$ cat config.mk
export PLATFORM = asap7
export DESIGN_NAME = pid_multi
export DESIGN_NICKNAME = d
export VERILOG_FILES = /design/src/rtl/pid_pkg.sv /design/src/rtl/pid_mul_sat.sv /design/src/rtl/pid_multi.sv
export SDC_FILE = /design/constraint.sdc
export NUM_CORES = 2
export LEC_CHECK = 0
export BUFFER_PORTS_ARGS = -buffer_cell BUFx4_ASAP7_75t_R
export CAP_MARGIN = 10
export CORE_UTILIZATION = 40
export CORNER = BC
export DETAILED_ROUTE_END_ITERATION = 12
export PLACE_DENSITY = 0.66
export SKIP_CTS_REPAIR_TIMING = 1
export SYNTH_ARGS = -nofsm -noshare
export SYNTH_HDL_FRONTEND = slang
export SYNTH_HIERARCHICAL = 1
export SYNTH_MINIMUM_KEEP_SIZE = 0
export SYNTH_SLANG_ARGS = --single-unit
$ cat constraint.sdc
# times in ps, capacitances in fF
create_clock -name clk -period 2100 [get_ports clk]
set_input_delay 105 -clock clk [delete_from_list [all_inputs] [get_ports clk]]
set_output_delay 105 -clock clk [all_outputs]
set_load 10 [all_outputs]
$ cat src/rtl/pid_pkg.sv
// Shared definitions for the time-multiplexed PID controller: register map,
// step sequencer states and a width-parametrised saturation helper.
package pid_pkg;

  localparam logic [2:0] REG_KP   = 3'd0;
  localparam logic [2:0] REG_KI   = 3'd1;
  localparam logic [2:0] REG_KD   = 3'd2;
  localparam logic [2:0] REG_ILIM = 3'd3;
  localparam logic [2:0] REG_CLR  = 3'd4;

  typedef enum logic [2:0] {
    S_IDLE,
    S_ERR,
    S_PTERM,
    S_ITERM,
    S_DTERM,
    S_SUM
  } pid_state_t;

  // Clamp x to the signed range of a w-bit two's complement number.
  function automatic logic signed [63:0] sat(input logic signed [63:0] x,
                                             input int unsigned w);
    logic signed [63:0] hi;
    logic signed [63:0] lo;
    hi = (64'sd1 <<< (w - 1)) - 64'sd1;
    lo = -(64'sd1 <<< (w - 1));
    if (x > hi) return hi;
    if (x < lo) return lo;
    return x;
  endfunction

endpackage

$ cat src/rtl/pid_mul_sat.sv
// Shared PID datapath: signed D_WIDTH x (D_WIDTH+1) multiply, arithmetic
// shift right by Q_BITS (floor), saturate back to D_WIDTH.
module pid_mul_sat #(
  parameter int D_WIDTH = 16,
  parameter int Q_BITS  = 13
) (
  input  logic [D_WIDTH-1:0] a,
  input  logic [D_WIDTH:0]   b,
  output logic [D_WIDTH-1:0] y
);
  import pid_pkg::*;

  localparam int P_W = 2 * D_WIDTH + 1;

  logic signed [P_W-1:0] prod;
  logic signed [P_W-1:0] shifted;

  always_comb begin
    prod    = P_W'($signed(a)) * P_W'($signed(b));
    shifted = prod >>> Q_BITS;
    y       = D_WIDTH'(sat(64'(shifted), D_WIDTH));
  end

endmodule

$ cat src/rtl/pid_multi.sv
// N_CH-channel PID controller sharing one multiply/saturate datapath; one step
// takes five cycles from accept to out_valid.
module pid_multi #(
  parameter int D_WIDTH = 16,
  parameter int Q_BITS  = 13,
  parameter int N_CH    = 4,
  parameter int CH_W    = (N_CH > 1) ? $clog2(N_CH) : 1
) (
  input  logic               clk,
  input  logic               rst,
  input  logic               write_enable,
  input  logic [D_WIDTH-1:0] reg_addr,
  input  logic [D_WIDTH-1:0] reg_data,
  input  logic               iterate_enable,
  input  logic [CH_W-1:0]    iterate_ch,
  input  logic [D_WIDTH-1:0] target,
  input  logic [D_WIDTH-1:0] measurement,
  output logic               ready,
  output logic [D_WIDTH-1:0] out,
  output logic               out_valid,
  output logic [CH_W-1:0]    out_ch
);
  import pid_pkg::*;

  pid_state_t state;

  logic signed [D_WIDTH-1:0] kp_a    [N_CH];
  logic signed [D_WIDTH-1:0] ki_a    [N_CH];
  logic signed [D_WIDTH-1:0] kd_a    [N_CH];
  logic signed [D_WIDTH-1:0] ilim_a  [N_CH];
  logic signed [D_WIDTH-1:0] integ_a [N_CH];
  logic signed [D_WIDTH-1:0] prev_a  [N_CH];

  logic [CH_W-1:0]           ch_l;
  logic signed [D_WIDTH-1:0] kp_l, ki_l, kd_l, ilim_l, tgt_l, meas_l;
  logic signed [D_WIDTH-1:0] e_r, p_r, i_r, d_r;
  logic                      clr_pending;

  logic [2:0]                wr_sel;
  logic [CH_W-1:0]           wr_ch;
  logic                      accept;
  logic                      clr_hit;
  logic                      unused_addr_bits;
  logic signed [D_WIDTH:0]   err_diff, d_diff, i_sum, ilim_x;
  logic signed [D_WIDTH+1:0] o_sum;
  logic signed [D_WIDTH-1:0] e_next, i_next, o_next, mul_a, mul_y;
  logic signed [D_WIDTH:0]   mul_b;

  assign wr_sel           = reg_addr[2:0];
  assign wr_ch            = reg_addr[3+CH_W-1:3];
  assign unused_addr_bits = ^reg_addr;

  pid_mul_sat #(.D_WIDTH(D_WIDTH), .Q_BITS(Q_BITS)) u_mul (
    .a(mul_a),
    .b(mul_b),
    .y(mul_y)
  );

  always_comb begin
    accept   = iterate_enable && ready;
    clr_hit  = write_enable && (wr_sel == REG_CLR) && (wr_ch == ch_l);
    err_diff = (D_WIDTH+1)'(tgt_l) - (D_WIDTH+1)'(meas_l);
    e_next   = D_WIDTH'(sat(64'(err_diff), D_WIDTH));
    d_diff   = (D_WIDTH+1)'(e_r) - (D_WIDTH+1)'(prev_a[ch_l]);
    mul_a    = kp_l;
    mul_b    = (D_WIDTH+1)'(e_r);
    case (state)
      S_ITERM: mul_a = ki_l;
      S_DTERM: begin
        mul_a = kd_l;
        mul_b = d_diff;
      end
      default: ;
    endcase
    i_sum  = (D_WIDTH+1)'(integ_a[ch_l]) + (D_WIDTH+1)'(mul_y);
    ilim_x = (D_WIDTH+1)'(ilim_l);
    if (i_sum > ilim_x)       i_next = ilim_l;
    else if (i_sum < -ilim_x) i_next = -ilim_l;
    else                      i_next = D_WIDTH'(i_sum);
    o_sum  = (D_WIDTH+2)'(p_r) + (D_WIDTH+2)'(i_r) + (D_WIDTH+2)'(d_r);
    o_next = D_WIDTH'(sat(64'(o_sum), D_WIDTH));
  end

  always_ff @(posedge clk or posedge rst) begin
    if (rst) begin
      state       <= S_IDLE;
      ready       <= 1'b1;
      out         <= '0;
      out_valid   <= 1'b0;
      out_ch      <= '0;
      ch_l        <= '0;
      kp_l        <= '0;
      ki_l        <= '0;
      kd_l        <= '0;
      ilim_l      <= '0;
      tgt_l       <= '0;
      meas_l      <= '0;
      e_r         <= '0;
      p_r         <= '0;
      i_r         <= '0;
      d_r         <= '0;
      clr_pending <= 1'b0;
      for (int unsigned i = 0; i < N_CH; i++) begin
        kp_a[CH_W'(i)]    <= '0;
        ki_a[CH_W'(i)]    <= '0;
        kd_a[CH_W'(i)]    <= '0;
        ilim_a[CH_W'(i)]  <= '0;
        integ_a[CH_W'(i)] <= '0;
        prev_a[CH_W'(i)]  <= '0;
      end
    end else begin
      out_valid <= 1'b0;

      if (write_enable) begin
        case (wr_sel)
          REG_KP:   kp_a[wr_ch]   <= reg_data;
          REG_KI:   ki_a[wr_ch]   <= reg_data;
          REG_KD:   kd_a[wr_ch]   <= reg_data;
          REG_ILIM: ilim_a[wr_ch] <= reg_data;
          REG_CLR: begin
            integ_a[wr_ch] <= '0;
            prev_a[wr_ch]  <= '0;
          end
          default: ;
        endcase
      end

      // A CLR seen anywhere during the step suppresses its final state write.
      if (state != S_IDLE && clr_hit) clr_pending <= 1'b1;

      case (state)
        S_ERR: begin
          e_r   <= e_next;
          state <= S_PTERM;
        end
        S_PTERM: begin
          p_r   <= mul_y;
          state <= S_ITERM;
        end
        S_ITERM: begin
          i_r   <= i_next;
          state <= S_DTERM;
        end
        S_DTERM: begin
          d_r   <= mul_y;
          state <= S_SUM;
          ready <= 1'b1;
        end
        S_SUM: begin
          out       <= o_next;
          out_valid <= 1'b1;
          out_ch    <= ch_l;
          if (!clr_pending && !clr_hit) begin
            integ_a[ch_l] <= i_r;
            prev_a[ch_l]  <= e_r;
          end
          state <= S_IDLE;
        end
        default: ;
      endcase

      // Accepting in SUM overlaps the next step with the result cycle.
      if (accept) begin
        state       <= S_ERR;
        ready       <= 1'b0;
        clr_pending <= 1'b0;
        ch_l        <= iterate_ch;
        tgt_l       <= target;
        meas_l      <= measurement;
        kp_l        <= kp_a[iterate_ch];
        ki_l        <= ki_a[iterate_ch];
        kd_l        <= kd_a[iterate_ch];
        ilim_l      <= ilim_a[iterate_ch][D_WIDTH-1] ? '0 : ilim_a[iterate_ch];
      end
    end
  end

endmodule

Yosys cells after proc, flatten, opt, wreduce, memory -nomap -nowiden --
Cells that the tools add are included.
Word-level totals: register bits after elaboration 569, bits in latches 0, memory bits (writable) 0, ROM bits 0, input bits 70, output and inout bits 20, word-level logic and storage cells 165, memories kept 0
Operators by class: $add $sub $neg 7, $mul 1, div/mod/pow operators 0, order comparisons 13, equal/unequal tests 10, shifts and indexed selects 0, mux-type cells 69, bitwise logic cells 6, reductions and logical operators 18
Operators by type and width (count):
- 64-bit 2-to-1 mux | 8
- 16-bit 2-to-1 mux | 28
- 64-bit bitwise mux | 6
- 16-bit binary-select mux with 2-bit select | 6
- 64-bit AND | 2
- 16-bit demux with 2-bit select | 2
- 64-bit NOT | 1
- 16-bit by 16-bit adder with 17-bit output | 2
- 16-bit by 16-bit subtractor with 17-bit output | 2
- 16-bit by 17-bit multiplier with 33-bit output | 1
- 16-bit one-hot mux with 2 select lines | 1
- 20-bit by 16-bit greater-than comparator with 1-bit output (second input constant) | 1
- 20-bit by 16-bit less-than comparator with 1-bit output (second input constant) | 1
- 17-bit by 16-bit adder with 18-bit output | 1
- 18-bit by 16-bit greater-than comparator with 1-bit output (second input constant) | 1
- 18-bit by 16-bit less-than comparator with 1-bit output (second input constant) | 1
- 17-bit by 16-bit greater-than comparator with 1-bit output | 1
- 17-bit by 16-bit greater-than comparator with 1-bit output (second input constant) | 1
- 17-bit by 16-bit less-than comparator with 1-bit output (second input constant) | 1
- 17-bit less-than comparator | 1
- 17-bit 2-to-1 mux | 1
- 15-bit negator with 17-bit output | 1
- 15-bit negator with 16-bit output | 1
- 15-bit 2-to-1 mux | 1
- 17 further kinds | 52

Longest topological paths before layout --
depth in word-level cells 16, gate-level depth with buffers 73, depth with buffers taken out 62

Cells and area by module --
Netlist, hierarchy kept.
By module, submodules not included:
- pid_multi | times used 1, cells each 3417, area each 489.684 µm², sequential area each 215.697 µm²
- pid_mul_sat | times used 1, cells each 1407, area each 148.264 µm², sequential area each 0.000 µm²

Worst setup path before layout --
OpenSTA, ideal clock, no wires.
kind flip-flop to flip-flop, from register ch_l[0], to register i_r[0], setup time 14.7 ps, arrival 1536.7 ps, data required time 2085.3 ps, slack 548.5 ps, stages on the path, launching flop included 74, buffers on the path 11, period minus slack after synthesis 1551.5 ps, cells stage by stage DFFASRHQNx1 > BUFx6f > BUFx6f > BUFx3 > BUFx3 > BUFx2 > NAND2x1 > OA211x2 > OA21x2 > MAJx2 > MAJx2 > FAx1 > MAJx2 > AO221x1 > AO21x1 > MAJx2 > MAJx2 > MAJx2 > [38 not listed] > OA21x2 > OA211x2 > OR2x2 > MAJx2 > OAI21x1 > FAx1 > INVx1 > AND3x1 > AO21x1 > INVx1 > OR4x1 > AND3x1 > AND4x2 > BUFx6f > NOR2x1 > BUFx3 > AND3x1 > OA31x2
Between the ends: cells in the longest elaborated chain, start to end 16, elaborated cells on any way between the ends 23, those cells by class add/sub: 2; mul: 1; order compare: 4; mux: 15; bitwise: 1
RTL lines:
- start: declaration | RTL line pid_multi.sv:34 | logic [CH_W-1:0] ch_l;
- start signal: assignment | RTL line pid_multi.sv:167 | ch_l <= iterate_ch;
- 2-bit NOT with 3-bit output (not written as such) * | RTL line pid_multi.sv:64 | d_diff = (D_WIDTH+1)'(e_r) - (D_WIDTH+1)'(prev_a[ch_l]);
- 16-bit binary-select mux with 2-bit select * | RTL line pid_multi.sv:64
- 16-bit 2-to-1 mux (not written as such) * (2 in series) | RTL line pid_multi.sv:64
- 16-bit by 16-bit subtractor with 17-bit output * | RTL line pid_multi.sv:64
- 17-bit 2-to-1 mux * | RTL line pid_multi.sv:67 | case (state)
- via mul_b[14] | RTL line pid_multi.sv:47 | logic signed [D_WIDTH:0] mul_b;
- 16-bit by 17-bit multiplier with 33-bit output * | RTL line pid_mul_sat.sv:19 | prod = P_W'($signed(a)) * P_W'($signed(b));
- 20-bit by 16-bit less-than comparator with 1-bit output | RTL line pid_pkg.sv:28 | if (x < lo) return lo;
- 1-bit 2-to-1 mux (2 in series) | RTL line pid_pkg.sv:28
- 16-bit 2-to-1 mux | RTL line pid_pkg.sv:29 | return x;
- 16-bit 2-to-1 mux * | RTL line pid_pkg.sv:28
- via mul_y[9] | RTL line pid_multi.sv:46 | logic signed [D_WIDTH-1:0] e_next, i_next, o_next, mul_a, mul_y;
- 16-bit by 16-bit adder with 17-bit output * | RTL line pid_multi.sv:75 | i_sum = (D_WIDTH+1)'(integ_a[ch_l]) + (D_WIDTH+1)'(mul_y);
- 17-bit less-than comparator | RTL line pid_multi.sv:78 | else if (i_sum < -ilim_x) i_next = -ilim_l;
- 16-bit 2-to-1 mux | RTL line pid_multi.sv:78
- 16-bit 2-to-1 mux * | RTL line pid_multi.sv:77 | if (i_sum > ilim_x) i_next = ilim_l;
- end signal: assignment | RTL line pid_multi.sv:141 | i_r <= i_next;
- end: declaration | RTL line pid_multi.sv:36 | logic signed [D_WIDTH-1:0] e_r, p_r, i_r, d_r;
The timed path passes the listed nets; every way through them passes the cells marked *. The select of a mux whose other input is x is not followed. A chain may end at the register's enable or synchronous reset.

Worst setup path after layout --
from register ch_l[0], to register i_r[14]
The elaborated chain is that of the path after synthesis.

==> impl_results.md <==
- Largest net degree at the start of global routing: 129
- Die width: 41.9 um
- CTS tree: done
- Area Overhead vs Synth: 5.33%
- Critical Path AT: 1885 ps
- Fmax: 550 MHz
- Most common cell after layout, fill and taps aside: INVx1
- Period utilization: 86.5%
- Root Driver: BUFx8
- MaxCap Viol Count: 0
- Vias in the first global route: 39.4k
- Setup ws final: 283 ps
- Status: finished clean
- Syn_area_per_cell: 0.132 um2
- Synthesis Warnings: 33
- CP max-delay cell: INVx1
- Grt total ovfl: 0
- RR Endpoint: i_r[14]$_DFFE_PP0P_
- WP data required: 2167 ps
- Final net count: 5518
- Setup violations, final: 0
- Crit Path Category: reg -> reg
- GR Util All Layers: 9.59%
- IO Port Bufs: 78
- Slew Limit Fails: 0
- Num CTS Buffers: 34
- Worst Tran Pin Value: 251 ps
- Via count: 43.1k
- Worst-case hold path end point: out[5]$_DFFE_PP0P_
- Sequential fraction of the synthesis area: 33.8%
- Commonest non-fill, non-tap cells in the layout: INVx1, DFFASRHQNx1, TIEHIx1, NAND2x1, OA21x2
- Final TNS setup: 0 ps
- Type of origin of the critical path: register
- Initial drt markers: 1023
- Die Y: 41.9 um
- First-pass GRT wire length: 21800 um
- Syn Std Cell Area: 638 um2
- Die ar.: 1760 um2
- Hold slack: 38.6 ps
- Crit path time final: 1817 ps
- Hold path depth: 1
- Register bit total from synthesis: 569
- # DRC: 0
- IO Pins: 90
- Initial Util: 40.3%
- Worst Path Max Fanout: 34
- Most used cell, CP: INVx1
- Worst hold-check path type: reg -> reg
- Latest clock arrival within the worst-skew pair: 80 ps
- Share of cells above drive strength 1: 31.2%
- Fin area: 672 um2
- 1st-pass router iterations: 4
- Async S/R FF share, synth: 100%
- Worst slew margin: 21.6%
- Clock buffer depth: 3
- Vias per cell: 7.74
- HP Start: out[5]$_DFFE_PP0P_
- Clk sinks: 569
- Gpl congestion: 0.581
- Drt wl/cell: 2.53 um
- CP max stage delay: 119 ps
- Worst Clk Skew: 11.1 ps
- Cells after Synth: 4824
- DPL Wire Length: 9660 um
- R2R Path Start: ch_l[0]$_DFFE_PP0P_
- DP Area: 657 um2
- WL final: 14100 um
- H-Tree Depth: 2
- Reg2reg setup slack: 283 ps
- N_diodes: 0
- Final ANT Viol Nets: 0
- Post-Place Worst Slack: 306 ps
- Core area: 1580 um2
- Prevailing post-synth register cell: DFFASRHQNx1
- Worst Setup End Kind: register
- Clk slew on worst S/H paths: 15 ps
- Synth unique cells: 51
- RSZ-0062 raised after global routing: false
- Final hold violation count: 0
- R2R cell count: 54
- Site Rows: 147
flip-flops by register name, indices dropped and copies added, names as in the netlist, 15 cells and up:
register	flops
ilim_a	64
integ_a	64
kd_a	64
ki_a	64
kp_a	64
prev_a	64
d_r	16
e_r	16
i_r	16
kd_l	16
ki_l	16
kp_l	16
meas_l	16
out	16
p_r	16
tgt_l	16
ilim_l	15
per-layer routing:
layer  global-route usage (%)  wire [um]
M5                       1.25        243
M6                          0          0
M3                       20.7       7330
M4                       1.56       1320
M2                       23.0       5220
M7                          0          0
critical path, delay by kind of cell (launching register included):
kind / cells / cell delay (ps)
xor+xnor: 2 / 59
compound gates: 20 / 537
simple gates: 14 / 326
fa+ha+maj: 9 / 431
buf+inv: 9 / 274
flops: 1 / 116
cell families (layout without fill, tap and decap cells):
| logic type | after synthesis | after routing | synth area share [%] |
|---|---|---|---|
| and+or+nand+nor | 1296 | 1296 | 18.1 |
| adders and majority gates | 373 | 373 | 10.8 |
| other | 1 | 569 | 0.00686 |
| xor gates and xnor gates | 243 | 243 | 6.13 |
| buffers and inverters | 1100 | 912 | 9.38 |
| DFF | 569 | 569 | 33.8 |
| AOI/OAI and AO/OA | 1242 | 1242 | 21.8 |
worst max path at each step:
stage                        startpoint                  end  slack, ps  cells after the start
global route        ch_l[0]$_DFFE_PP0P_   i_r[9]$_DFFE_PP0P_        221                     54
floorplan                           rst    ready$_DFFE_PP1P_        531                      1
CTS                 ch_l[0]$_DFFE_PP0P_  i_r[14]$_DFFE_PP0P_        300                     54
finish              ch_l[0]$_DFFE_PP0P_  i_r[14]$_DFFE_PP0P_        283                     54
detailed placement  ch_l[0]$_DFFE_PP0P_  i_r[11]$_DFFE_PP0P_        306                     54
global placement    ch_l[0]$_DFFE_PP0P_  i_r[11]$_DFFE_PP0P_        321                     60
cell type report:
type | instances | area, um2
fillers | 7775 | 912
multi-input cells | 3154 | 362
flip-flops and latches | 569 | 216
inverters | 742 | 32.5
tie cells | 569 | 24.9
clock buffers | 51 | 12.9
well taps | 368 | 10.7
repair buffers | 108 | 10.7
clock inverters | 11 | 2.16
synth_stat cells, types with 3 or more instances:
cell | number | area, um2
AO31x2 | 6 | 1.40
NAND3x1 | 8 | 1.28
AND2x2 | 363 | 31.8
BUFx2 | 336 | 24.5
OA21x2 | 419 | 42.8
OR2x2 | 89 | 7.79
AO211x2 | 10 | 2.33
OAI21x1 | 197 | 23.0
OA31x2 | 5 | 1.09
AO32x1 | 6 | 0.700
XOR2x1 | 3 | 0.525
AND2x4 | 3 | 0.437
AND4x1 | 22 | 2.25
OR4x1 | 10 | 1.02
AO21x2 | 14 | 1.43
AO221x1 | 49 | 7.14
NOR2x1 | 85 | 7.44
AOI21x1 | 67 | 7.81
NOR3x1 | 7 | 1.12
NAND2x1 | 447 | 39.1
XNOR2x1 | 8 | 1.40
OA22x2 | 29 | 4.23
AND3x1 | 70 | 6.12
FAx1 | 270 | 55.1
BUFx3 | 8 | 0.700
OA211x2 | 165 | 19.2
MAJx2 | 103 | 13.5
OR5x1 | 5 | 0.583
INVx1 | 741 | 32.4
AOI211x1 | 11 | 1.92
XNOR2x2 | 167 | 26.8
DFFASRHQNx1 | 569 | 216
OAI22x1 | 4 | 0.583
AO22x1 | 7 | 0.919
BUFx4f | 3 | 0.350
OA221x2 | 4 | 0.933
BUFx6f | 9 | 1.31
OR3x1 | 181 | 15.8
AOI22x1 | 24 | 3.50
XOR2x2 | 65 | 10.4
AO21x1 | 221 | 19.3
metrics by stage:
stage / instances / util (%)
after floorplan: 5392 / -
after global placement: 5510 / 41.5
after detailed placement: 5510 / 41.5
after CTS: 5572 / 42.4
after global routing: 5572 / 42.4
final: 5572 / 42.4
Power is left out: the tool's default activity adds up to more than one toggle a clock period on the data nets, which glitch-free logic cannot reach.
